`src/rtl/hack_rom_loader.sv`:
```
// rtl/hack_rom_loader.sv - framed byte-stream boot loader for the Hack instruction ROM
//
// Receives LEN(16b) | N payload words | CSUM(16b), all as big-endian byte pairs,
// and writes each payload word into the instruction ROM write port. The CPU stays
// in reset (cpu_hold=1) until a complete image with a matching checksum is stored.
//
// Ports:
//   Clk          clock, all state on rising edge
//   Reset        asynchronous, active-low reset
//   start        1-cycle pulse, begins a new load from IDLE/DONE/ERROR
//   in_valid     stream byte valid
//   in_data      stream byte
//   in_ready     loader accepts a byte this cycle
//   rom_we       ROM write strobe, one cycle per word
//   rom_addr     ROM write address (holds when rom_we=0)
//   rom_wdata    ROM write data
//   cpu_hold     active-high CPU reset
//   busy         load in progress
//   done         image stored and verified (sticky until next start)
//   error        bad length or checksum (sticky until next start)
//   words_loaded words written in the current/last load
module hack_rom_loader #(
    parameter int DEPTH      = 1024,
    parameter int ADDR_W     = 10,
    parameter bit AUTO_START = 1'b1
) (
    input  logic              Clk,
    input  logic              Reset,
    input  logic              start,
    input  logic              in_valid,
    input  logic [7:0]        in_data,
    output logic              in_ready,
    output logic              rom_we,
    output logic [ADDR_W-1:0] rom_addr,
    output logic [15:0]       rom_wdata,
    output logic              cpu_hold,
    output logic              busy,
    output logic              done,
    output logic              error,
    output logic [ADDR_W:0]   words_loaded
);

    typedef enum logic [3:0] {
        S_IDLE,
        S_LEN_HI,
        S_LEN_LO,
        S_DATA_HI,
        S_DATA_LO,
        S_CSUM_HI,
        S_CSUM_LO,
        S_DONE,
        S_ERROR
    } state_t;

    state_t            state;
    state_t            next_state;
    logic              load_q;
    logic [7:0]        hi_byte;
    logic [15:0]       sum;
    logic [ADDR_W:0]   len_q;
    logic              accept;
    logic              start_ok;
    logic [15:0]       rx_word;
    logic [ADDR_W:0]   words_next;
    logic              next_is_load;

    // The handshake flags are registered from next_state, so they read 0 while
    // Reset is asserted and come up one edge after release.
    assign in_ready   = load_q;
    assign busy       = load_q;
    assign accept     = in_valid & load_q;
    assign rx_word    = {hi_byte, in_data};
    assign words_next = words_loaded + (ADDR_W+1)'(1);
    assign start_ok   = start & ((state == S_IDLE) | (state == S_DONE) | (state == S_ERROR));

    always_comb begin
        next_state = state;
        case (state)
            S_IDLE, S_DONE, S_ERROR: if (start) next_state = S_LEN_HI;
            S_LEN_HI:  if (accept) next_state = S_LEN_LO;
            S_LEN_LO: begin
                if (accept) begin
                    if ((rx_word == 16'd0) || ({16'd0, rx_word} > 32'(DEPTH)))
                        next_state = S_ERROR;
                    else
                        next_state = S_DATA_HI;
                end
            end
            S_DATA_HI: if (accept) next_state = S_DATA_LO;
            S_DATA_LO: begin
                if (accept) next_state = (words_next == len_q) ? S_CSUM_HI : S_DATA_HI;
            end
            S_CSUM_HI: if (accept) next_state = S_CSUM_LO;
            S_CSUM_LO: begin
                if (accept) next_state = (rx_word == sum) ? S_DONE : S_ERROR;
            end
            default:   next_state = S_IDLE;
        endcase
    end

    always_comb begin
        next_is_load = 1'b0;
        case (next_state)
            S_LEN_HI, S_LEN_LO, S_DATA_HI, S_DATA_LO, S_CSUM_HI, S_CSUM_LO: next_is_load = 1'b1;
            default: next_is_load = 1'b0;
        endcase
    end

    always_ff @(posedge Clk or negedge Reset) begin
        if (!Reset) begin
            state        <= AUTO_START ? S_LEN_HI : S_IDLE;
            load_q       <= 1'b0;
            hi_byte      <= 8'd0;
            sum          <= 16'd0;
            len_q        <= '0;
            rom_we       <= 1'b0;
            rom_addr     <= '0;
            rom_wdata    <= 16'd0;
            cpu_hold     <= 1'b1;
            done         <= 1'b0;
            error        <= 1'b0;
            words_loaded <= '0;
        end else begin
            state    <= next_state;
            load_q   <= next_is_load;
            done     <= (next_state == S_DONE);
            error    <= (next_state == S_ERROR);
            cpu_hold <= (next_state != S_DONE);
            rom_we   <= 1'b0;

            if (start_ok) begin
                words_loaded <= '0;
                sum          <= 16'd0;
                rom_addr     <= '0;
            end

            if (accept) begin
                case (state)
                    S_LEN_HI, S_DATA_HI, S_CSUM_HI: hi_byte <= in_data;
                    // Only a legal length reaches DATA_HI, so the truncation is lossless there.
                    S_LEN_LO: len_q <= rx_word[ADDR_W:0];
                    S_DATA_LO: begin
                        rom_we       <= 1'b1;
                        rom_addr     <= words_loaded[ADDR_W-1:0];
                        rom_wdata    <= rx_word;
                        words_loaded <= words_next;
                        sum          <= sum + rx_word;
                    end
                    default: ;
                endcase
            end
        end
    end

endmodule

```
`config.mk`:
```
export PLATFORM = ihp-sg13g2
export DESIGN_NAME = hack_rom_loader
export DESIGN_NICKNAME = d
export VERILOG_FILES = /design/src/rtl/hack_rom_loader.sv
export SDC_FILE = /design/constraint.sdc
export NUM_CORES = 1
export LEC_CHECK = 0
export BUFFER_PORTS_ARGS = -buffer_cell sg13g2_buf_2
export CAP_MARGIN = 20
export CORE_ASPECT_RATIO = 0.5
export CORE_MARGIN = 20
export CORE_UTILIZATION = 55
export DETAILED_ROUTE_END_ITERATION = 6
export MAX_ROUTING_LAYER = Metal4
export PLACE_DENSITY = 0.77
export SLEW_MARGIN = 20
export SYNTH_ARGS = -nofsm -noshare
export SYNTH_HDL_FRONTEND = slang
export SYNTH_SLANG_ARGS = --single-unit
export TNS_END_PERCENT = 20
```
`constraint.sdc`:
```
create_clock -name Clk -period 2.27 [get_ports Clk]
set_input_delay 0.454 -clock Clk [delete_from_list [all_inputs] [get_ports Clk]]
set_output_delay 0.454 -clock Clk [all_outputs]
set_load 0.01 [all_outputs]
```
# After elaboration in Yosys (flattened, before gate mapping)

Index checks and enable logic that the tools add are counted.

Output and inout port bits: 43
Word-level logic and storage cells: 70
Latch bits: 0
Bits in registers: 81
ROM bits: 0
Bits in writable memories: 0
Memories: 0

$lt $le $gt $ge: 1
Multiplexer cells: 23
$add $sub $neg: 2
Bitwise gates (word level): 4
Multiply operators: 0
Divide/modulo/power cells: 0
Reduce and logical (&&, ||, !) cells: 9
Shifts and indexed selects: 0
Equality and inequality tests: 19

Operator list:

| operator              | number |
|---|---|
| $mux 16               | 3 |
| $mux 4                | 9 |
| $mux 11               | 3 |
| $eq 4x3->1 const B    | 8 |
| $mux 10               | 3 |
| $pmux 4 s7            | 1 |
| $add 16x16->16        | 1 |
| $eq 16x16->1          | 1 |
| $eq 4x2->1 const B    | 4 |
| $gt 16x11->1 const B  | 1 |
| $logic_not 16->1      | 1 |
| $add 11x1->11 const B | 1 |
| $eq 11x11->1          | 1 |
| $eq 4x1->1 const B    | 2 |
| $eq 4x4->1 const B    | 2 |
| $reduce_and 2->1      | 3 |
| $reduce_or 3->1       | 2 |
| $reduce_or 6->1       | 1 |
| $logic_not 4->1       | 1 |
| $ne 4x3->1 const B    | 1 |
| $mux 1                | 3 |
| $mux 3                | 1 |
| $and 1x1->1           | 2 |
| $or 1x1->1            | 2 |
| $logic_or 1x1->1      | 1 |

# Depth between registers and ports, before layout

Gate-level depths: netlist of the first run.

Depth in word-level cells: 8
Gate-level depth with buffers: 13
Mapped depth without buffers: 9

# Least setup slack after synthesis of the first run

No wires, ideal clock.

Path type: input port to flip-flop
Start point: input in_data[0]
End point: register sum[14]
Arrival: 1.930 ns
Path slack: 0.223 ns
Stages on the path: 11
Cells stage by stage: buf_16 > nand3_1 > a221oi_1 > nor4_2 > a221oi_1 > buf_4 > nor4_2 > or4_2 > a221oi_1 > xor2_1 > a21o_1

Word-level cells in the longest chain between the ends: 3

Ends and longest elaborated chain:

| item                 | RTL line | text |
|---|---|---|
| start, declared      | 31       | `input logic [7:0] in_data,` |
| $add 16x16->16       | 147      | `sum <= sum + rx_word;` |
| $mux 16              | 138      | `case (state)` |
| $mux 16              | 137      | `if (accept) begin` |
| end signal, assigned | 147      |  |
| end, declared        | 59       | `logic [15:0] sum;` |

Every way passes these cells.
A chain may end at the register's enable or synchronous reset.

# Final worst setup path of the first run

Start point: register words_loaded[1]
End point: register load_q, in the netlist busy

Word-level cells in the longest chain between the ends: 8

Ends and longest elaborated chain:

| item                               | RTL line | text |
|---|---|---|
| start, declared                    | 40       | `output logic [ADDR_W:0] words_loaded` |
| start signal, assigned             | 146      | `words_loaded <= words_next;` |
| $add 11x1->11 (*)                  | 73       | `assign words_next = words_loaded + (ADDR_W+1)'(1);` |
| $eq 11x11->1 (*)                   | 91       | `if (accept) next_state = (words_next == len_q) ? S_CSUM_HI : S_DATA_HI;` |
| $mux 3 (*)                         | 91       |  |
| $mux 4 (*)                         | 91       |  |
| $pmux 4 s7 (*)                     | 78       | `case (state)` |
| via next_state[1]                  | 56       | `state_t next_state;` |
| $eq 4x1->1 (tied with other cells) | 103      | `case (next_state)` |
| $reduce_or 6->1 (*)                | 103      |  |
| $mux 1 (*)                         | 103      |  |
| via next_is_load                   | 65       | `logic next_is_load;` |
| end signal, assigned               | 125      | `load_q <= next_is_load;` |
| end, declared                      | 57       | `logic load_q;` |

The timed path passes the listed nets; every way through them passes the cells marked *.

==> results.cfg, run 1 <==
[cts]
post-cts-setup-buffers = 0
ctsResizeCount = 0
path_clk_slew_ns = 0.03
clock_latency_ns = 0.30
htree_levels = 4
cts_sinks = 80
root_buffer = buf_8
ctsHoldBuffers = 0
ctsLongestPathBuffers = 2
cts_tree = done
cts_made_buffers = 17

[worst_setup_path]
crit_arrival_ns = 2.11
worstSetupStartpoint = words_loaded[1]
worst_ep_required_time_ns = 2.45
startpoint_type = flop
path_cells = and2_1 -> and4_1 -> a22oi_1 -> nor4_1 -> nand3b_1 -> o21ai_1 -> nand3_1 -> nand2b_1 -> mux2_1
cp_max_fo = 8
slowest_delay_ns = 0.26
cp-end-kind = flop
worst-setup-path-type = flop to flop
rr_startpoint = words_loaded[1]
cpMaxStageDelayCell = dfrbpq_1

[floorplan]
die_h_um = 129
taps = 0
core-area_um2 = 14800
start_util = 0.593
die_w_um = 219
rows = 22
dieArea_um2 = 28300
num_io_pins = 55

[global_route]
grt_pass1_wl_um = 25300
grt_pass1_vias = 3930
grt_max_degree = 17
antenna_found_initial = 0
track_usage = 0.110
gr-total-overflow = 0

[layout]
drive_above_1_share = 0.144
final_common_cell = dfrbpq_1
finish.utilization = 0.658
fin_nets = 626
antenna_cells = 0
final_cell_mix = 80 x dfrbpq_1, 61 x o21ai_1, 59 x buf_2, 52 x buf_1, 49 x nand2_1
area_growth_pct = 11.0

[pwr]
p_int_w = 0.00428
cellPowerDensity_nw_per_um2 = 594
p_sw_frac = 0.261
seqPwrFrac = 0.486
p_leak_nw = 386
combPwrFrac = 0.254
p_sw_w = 0.00151
peakVddDrop_mv = 6.60
p_clk_frac = 0.260

[status]
violations = max-fanout violations
status = finished, violations left

[place]
hpwl_um = 12600
gp_congestion = 0.596
dpl_worst_slack_ns = 0.0842
port_buffers = 54

[routing]
routed_wl_um = 16200
drtIter0Drc = 299
drcViolationCount = 0
drt-metal2-wl_um = 8160
avgRoutedWirePerCell_um = 26.5
drtAntennaViolNets = 0
via_per_inst = 6.38
vias = 3907
metal3_length_um = 7600
metal4_length_um = 444
firstDrtPassIters = 4

[synthesis]
synthTopCellsByArea = dfrbpq_1 45%, o21ai_1 6.3%, mux2_1 5.8%, nand2_1 4.1%, buf_8 3.2%
ys_warn_count = 1
ys_seq_elements = 80
synthCells = 539
synthFlopType = dfrbpq_1
ys_seq_area_frac = 0.447
syn-cell-area_um2 = 8770
syn-num-nets = 551
synth_cell_type_count = 36
synth_top_area_frac = 0.447
avgSynthCellArea_um2 = 16.3
yosysTopAreaCell = dfrbpq_1

[sta]
setup_ws_ns = 0.340
tightest_slew_ns = 0.411
period_minus_slack_ns = 1.93
drv_fanout = 1
slew_headroom = 0.836
clock.fmax_ghz = 0.518
finalSetupViolCount = 0
drv_slew = 0
timing.final.crit_share = 0.850
rsz0062_at_grt = false
tns_ns = 0
hold_viol = 0
finalClockSkew_ns = 0.00677

[hold_path]
worstHoldStart = rom_wdata[4]
hold_class = flop to flop

[run]
max_cap_violations = 0
==> metal layers <==
layer | vias to the layer above | global-route usage | share of wire
Metal1 | 2059 | - | -
Metal2 | 1762 | 0.190 | 0.50
Metal3 | 86 | 0.131 | 0.47
Metal4 | 0 | 0.000164 | 0.027
Metal5 | - | - | 0
==> worst paths after layout <==
kind	slack, ns	cells past startpoint	end
worst max-delay path	0.34	9	busy
worst min-delay path	0.29	2	rom_wdata[4]
worst max register to register	0.34	9	busy
worst min register to register	0.29	2	rom_wdata[4]
max in group asynchronous	1.28	3	rom_addr[7]
min in group asynchronous	0.57	2	sum[3]
==> flip-flops by register name, indices dropped and copies added, names as in the netlist <==
signal and flops:
len_q 11, error 1, rom_we 1, rom_wdata 16, cpu_hold 1, words_loaded 11, state 3, sum 16
hi_byte 8, busy 1, rom_addr 10, done 1
==> per-stage QoR <==
| step | hold WS, ns | instances | power (W) | cell area, µm² |
|---|---|---|---|---|
| CTS | 0.287 | 612 | 0.00580 | 9740 |
| finish | 0.286 | 612 | 0.00579 | 9740 |
| global route | 0.308 | 612 | 0.00606 | 9740 |
| global placement | 0.273 | 595 | 0.00423 | 8990 |
| floorplan | 0.288 | 539 | 0.00400 | 8770 |
| detailed placement | 0.280 | 595 | 0.00428 | 8990 |
==> cell type report <==
type / count / area (µm²)
Fill cell: 709 / 5070
Multi-Input combinational cell: 374 / 3970
Sequential cell: 80 / 3920
Timing Repair Buffer: 112 / 936
Clock buffer: 17 / 749
Inverter: 29 / 165
==> worst max-delay path, delay by kind of cell (launching register included) <==
family / cells / cell delay [ns]
flops: 1 / 0.26
mux: 1 / 0.10
simple gates: 6 / 1.13
compound gates: 2 / 0.32
==> synth_stat cells, drive strengths merged (8+ instances only) <==
library cell	number
a21o	18
a21oi	17
a22oi	22
and2	14
buf	56
dfrbpq	80
inv	29
mux2	30
nand2	49
nand2b	8
nand3	15
nand3b	10
nand4	12
nor2	35
nor3	14
nor4	8
o21ai	61
or2	9
xnor2	19
xor2	12
==> power groups by stage <==
stage / logic [W] / clock network (W) / registers [W]
after detailed placement: 0.00146 / 0 / 0.00282
after floorplan: 0.00129 / 0 / 0.00271
final: 0.00147 / 0.00150 / 0.00281
after CTS: 0.00147 / 0.00152 / 0.00281
after global routing: 0.00163 / 0.00157 / 0.00286
after global placement: 0.00142 / 0 / 0.00282
==> kinds of logic after synthesis <==
kind of cell    share of synthesized area
compound gates                      0.145
xor+xnor                           0.0513
buf+inv                             0.101
flops                               0.447
mux                                0.0625
simple gates                        0.193
Note: power is estimated with default switching activity, not from simulation.
==> inputs of run 2 (changes only) <==
--- a/config.mk
+++ b/config.mk
@@ -5,14 +5,15 @@
 export SDC_FILE = /design/constraint.sdc
 export NUM_CORES = 1
 export LEC_CHECK = 0
-export BUFFER_PORTS_ARGS = -buffer_cell sg13g2_buf_2
+export BUFFER_PORTS_ARGS = -buffer_cell sg13g2_buf_4
 export CAP_MARGIN = 20
 export CORE_ASPECT_RATIO = 0.5
 export CORE_MARGIN = 20
 export CORE_UTILIZATION = 55
 export DETAILED_ROUTE_END_ITERATION = 6
 export MAX_ROUTING_LAYER = Metal4
-export PLACE_DENSITY = 0.77
+export PLACE_DENSITY = 0.8
+export RECOVER_POWER = 100
 export SLEW_MARGIN = 20
 export SYNTH_ARGS = -nofsm -noshare
 export SYNTH_HDL_FRONTEND = slang
==> run 2 against run 1 <==
Compared with the run above: the flow still finishes with violations (max-fanout violations); setup slack worse by 0.093 ns; final cell count down 0.82%; first-iteration DRC count fell by 44%; clock skew is 0.0025 ns lower; core utilization up 0.59 points; fmax shrank 4.6%; largest power group unchanged; highest routed layer unchanged; critical path depth up 2; non-clock buffer count down 5; via count grew 1.7%.
==> results.cfg, run 2 (synthesis results as in run 1) <==
[status]
status = finished, violations left
violations = max-fanout violations

[sta]
period_minus_slack_ns = 2.02
finalSetupViolCount = 0
finalClockSkew_ns = 0.00425
tns_ns = 0
slew_headroom = 0.831
drv_fanout = 1
hold_viol = 0
rsz0062_at_grt = false
tightest_slew_ns = 0.425
drv_slew = 0
timing.final.crit_share = 0.891
clock.fmax_ghz = 0.494

[cts]
post-cts-setup-buffers = 0
path_clk_slew_ns = 0.03
ctsHoldBuffers = 0
cts_made_buffers = 17
clock_latency_ns = 0.30
cts_sinks = 80
cts_tree = done
root_buffer = buf_8
ctsResizeCount = 0
ctsLongestPathBuffers = 2
htree_levels = 4

[hold_path]
hold_class = flop to flop
holdPathStages = 2

[run]
max_cap_violations = 0

[worst_setup_path]
cp-end-kind = flop
startpoint_type = primary input
ff2ff_setup_slack_ns = 0.28
worstSetupStartpoint = in_data[0]
crit_arrival_ns = 2.20
critical_path.endpoint = sum[14]
cp_max_fo = 6
worst_ep_required_time_ns = 2.45
r2r_end = sum[14]
rr_startpoint = sum[0]
worst-setup-path-type = primary input to flop
r2r_cells = 9

[layout]
seq_area_um2 = 3920
drive_above_1_share = 0.0577
final_cell_mix = 80 x dfrbpq_1, 69 x buf_1, 61 x o21ai_1, 49 x nand2_1, 35 x nor2_1
n_fill_cell = 699
final_common_cell = dfrbpq_1
area_growth_pct = 12.0
finish.utilization = 0.664
antenna_cells = 0
top_regs = rom_wdata x16, sum x16
multi_input_area_um2 = 3950
design_area_um2 = 9830
fin_nets = 621

[floorplan]
die_h_um = 129
taps = 0
rows = 22
core-area_um2 = 14800
start_util = 0.593
dieArea_um2 = 28300
die_w_um = 219
num_io_pins = 55

[routing]
via_per_inst = 6.54
drtAntennaViolNets = 0
routed_wl_um = 15900
metal4_length_um = 628
drtIter0Drc = 168
metal3_length_um = 7360
vias = 3972
avgRoutedWirePerCell_um = 26.2
drcViolationCount = 0
drt-metal2-wl_um = 7910
firstDrtPassIters = 4

[global_route]
track_usage = 0.108
grt_pass1_vias = 4008
grt_max_degree = 17
antenna_found_initial = 0
gr-total-overflow = 0
grt_pass1_wl_um = 25200

[pwr]
p_leak_nw = 378
cellPowerDensity_nw_per_um2 = 586
peakVddDrop_mv = 5.23

[place]
port_buffers = 54
hpwl_um = 12100
gp_congestion = 0.600
place_area_um2 = 9240
[run 2: changes by cell type in the layout (fill, tap and decap cells not counted), sizes merged]
cell and change:
dlygate4sd2 +28, buf -33
[run 2: final cells by class]
cell class	instances	area share
clock buffers	17	0.0762
multi-input cells	374	0.402
repair buffers	107	0.107
flip-flops and latches	80	0.399
inverters	29	0.0168
[run 2: worst min-delay path by stage]
stage                  start             to  slack (ns)
2_1_floorplan  rom_wdata[13]  rom_wdata[13]        0.29
3_5_place_dp    rom_wdata[4]   rom_wdata[4]        0.28
3_3_place_gp   rom_wdata[13]  rom_wdata[13]        0.28
6_report       rom_wdata[13]  rom_wdata[13]        0.28
5_1_grt        rom_wdata[13]  rom_wdata[13]        0.30
4_1_cts        rom_wdata[13]  rom_wdata[13]        0.29
[run 2: power by group]
| group | switching [W] | total (W) | internal [W] |
|---|---|---|---|
| Clock | 0.000444 | 0.00150 | 0.00105 |
| Combinational | 0.000755 | 0.00146 | 0.000700 |
| Sequential | 0.000283 | 0.00281 | 0.00253 |
[run 2: critical path, cell delays in order]
cell      delay [ns]
buf_1           0.12
buf_1           0.14
a21oi_1         0.09
a221oi_1        0.15
nor4_1          0.12
a221oi_1        0.23
nor4_1          0.14
or4_2           0.27
a221oi_1        0.22
xor2_1          0.15
a21o_1          0.11
[run 2: per-stage QoR]
| step | hold slack, ns | std cells | total power, W | setup WS (ns) |
|---|---|---|---|---|
| after floorplan | 0.288 | 539 | 0.00400 | 0.223 |
| after global placement | 0.277 | 590 | 0.00430 | 0.124 |
| after detailed placement | 0.282 | 590 | 0.00435 | 0.0471 |
| after CTS | 0.290 | 607 | 0.00587 | 0.308 |
| after global routing | 0.304 | 607 | 0.00605 | 0.148 |
| final | 0.285 | 607 | 0.00576 | 0.247 |
[run 2: per-layer routing]
| metal | GRT usage | vias up | share of wire |
|---|---|---|---|
| Metal5 | - | - | 0 |
| Metal4 | 0.00230 | 0 | 0.040 |
| Metal3 | 0.128 | 118 | 0.46 |
| Metal2 | 0.187 | 1805 | 0.50 |
| Metal1 | - | 2049 | - |
==> inputs of run 3 (changes only) <==
--- a/config.mk
+++ b/config.mk
@@ -14,6 +14,7 @@
 export MAX_ROUTING_LAYER = Metal4
 export PLACE_DENSITY = 0.8
 export RECOVER_POWER = 100
+export SKIP_CTS_REPAIR_TIMING = 1
 export SLEW_MARGIN = 20
 export SYNTH_ARGS = -nofsm -noshare
 export SYNTH_HDL_FRONTEND = slang
==> constraint.sdc (replaced) <==
create_clock -name Clk -period 1.9 [get_ports Clk]
set_input_delay 0.38 -clock Clk [delete_from_list [all_inputs] [get_ports Clk]]
set_output_delay 0.38 -clock Clk [all_outputs]
set_load 0.01 [all_outputs]
==> run 3 against run 2 <==
Compared with the run above: core utilization grew 2.6 points; clock power grew 20%; worst hold slack lost 0.0049 ns; power grew 22%; the flow still finishes with violations (max-fanout violations); clock skew shrank 0.00061 ns.
==> results.cfg, run 3 (synthesis results as in run 1) <==
[worst_setup_path]
slowest_delay_ns = 0.24
path_cells = and4_1 -> and4_1 -> and2_2 -> o21ai_1 -> a22oi_1 -> o21ai_1 -> a21o_1 -> a21oi_1 -> mux2_1
cp-end-kind = flop
crit_arrival_ns = 2.00
cpMaxStageDelayCell = and4_1
rr_startpoint = words_loaded[5]
worst-setup-path-type = flop to flop
startpoint_type = flop
worstSetupStartpoint = words_loaded[5]
worst_ep_required_time_ns = 2.08
cp_max_fo = 6

[cts]
cts_sinks = 80
htree_levels = 4
ctsLongestPathBuffers = 2
root_buffer = buf_8
cts_tree = done
clock_latency_ns = 0.30
path_clk_slew_ns = 0.03
cts_made_buffers = 17

[pwr]
cellPowerDensity_nw_per_um2 = 688
combPwrFrac = 0.268
p_leak_nw = 348
p_int_w = 0.00518
p_sw_w = 0.00186
peakVddDrop_mv = 9.42
seqPwrFrac = 0.477
p_clk_frac = 0.255
p_sw_frac = 0.264

[sta]
hold-worst-slack_ns = 0.280
hold_viol = 0
clock.fmax_ghz = 0.548
period_minus_slack_ns = 1.82
finalSetupViolCount = 0
setup_ws_ns = 0.0766
timing.final.crit_share = 0.960
tns_ns = 0
drv_slew = 0
tightest_slew_ns = 0.475
drv_fanout = 1
rsz0062_at_grt = true
slew_headroom = 0.811
finalClockSkew_ns = 0.00364

[layout]
final_cell_mix = 121 x buf_1, 79 x dfrbpq_1, 61 x o21ai_1, 49 x nand2_1, 35 x nor2_1
finish.utilization = 0.690
top_regs = rom_wdata x16, sum x16
antenna_cells = 0
fin_nets = 674
n_fill_cell = 729
area_growth_pct = 16.5
final_common_cell = buf_1
drive_above_1_share = 0.0712
design_area_um2 = 10200

[routing]
via_per_inst = 6.40
drtIter0Drc = 219
metal3_length_um = 8090
firstDrtPassIters = 4
metal4_length_um = 720
drtAntennaViolNets = 0
avgRoutedWirePerCell_um = 25.9
vias = 4227
drt-metal2-wl_um = 8270
routed_wl_um = 17100
drcViolationCount = 0

[floorplan]
taps = 0
die_w_um = 219
num_io_pins = 55
start_util = 0.593
die_h_um = 129
dieArea_um2 = 28300
rows = 22
core-area_um2 = 14800

[status]
status = finished, violations left
violations = max-fanout violations

[place]
dpl_worst_slack_ns = -0.150
port_buffers = 54
gp_congestion = 0.623
place_area_um2 = 9620
hpwl_um = 13000

[global_route]
grt_max_degree = 17
gr-total-overflow = 0
grt_pass1_vias = 4198
grt_pass1_wl_um = 26900
track_usage = 0.116
antenna_found_initial = 0

[hold_path]
worstHoldStart = rom_wdata[4]
hold_class = flop to flop

[run]
max_cap_violations = 0
-- run 3: critical path, delay by kind of cell (launching register included) --
kind	cells	cell delay (ns)
compound gates	5	0.72
flops	1	0.18
mux	1	0.19
simple gates	3	0.64
-- run 3: path summary, 6_finish.rpt --
path / end / slack [ns] / depth (start not counted)
worst max-delay path: busy / 0.08 / 9
worst min-delay path: rom_wdata[4] / 0.28 / 2
worst max register to register: busy / 0.08 / 9
worst min register to register: rom_wdata[4] / 0.28 / 2
max in group asynchronous: words_loaded[10] / 1.03 / 3
min in group asynchronous: rom_wdata[11] / 0.31 / 1
-- run 3: power groups by stage --
stage	combinational (W)	sequential [W]	clock [W]
after CTS	0.00195	0.00336	0.00182
after floorplan	0.00154	0.00324	0
final	0.00189	0.00335	0.00180
after detailed placement	0.00192	0.00338	0
after global routing	0.00207	0.00340	0.00188
after global placement	0.00189	0.00336	0
-- run 3: layout make-up --
class	count	area (µm²)	share of cell area
multi-input cells	374	3970	0.389
inverters	29	165	0.0162
clock buffers	17	749	0.0733
flip-flops and latches	80	3920	0.384
repair buffers	160	1410	0.138
-- run 3: per-stage QoR --
stage	cells	power [W]
final	660	0.00704
after global routing	660	0.00735
after CTS	656	0.00713
after detailed placement	639	0.00530
after global placement	639	0.00525
after floorplan	539	0.00478
-- run 3: per-layer routing --
metal,part of all wire,vias up,global-route usage
Metal4,0.042,0,0.00230
Metal3,0.47,141,0.137
Metal1,-,2144,-
Metal5,0,-,-
Metal2,0.48,1942,0.201
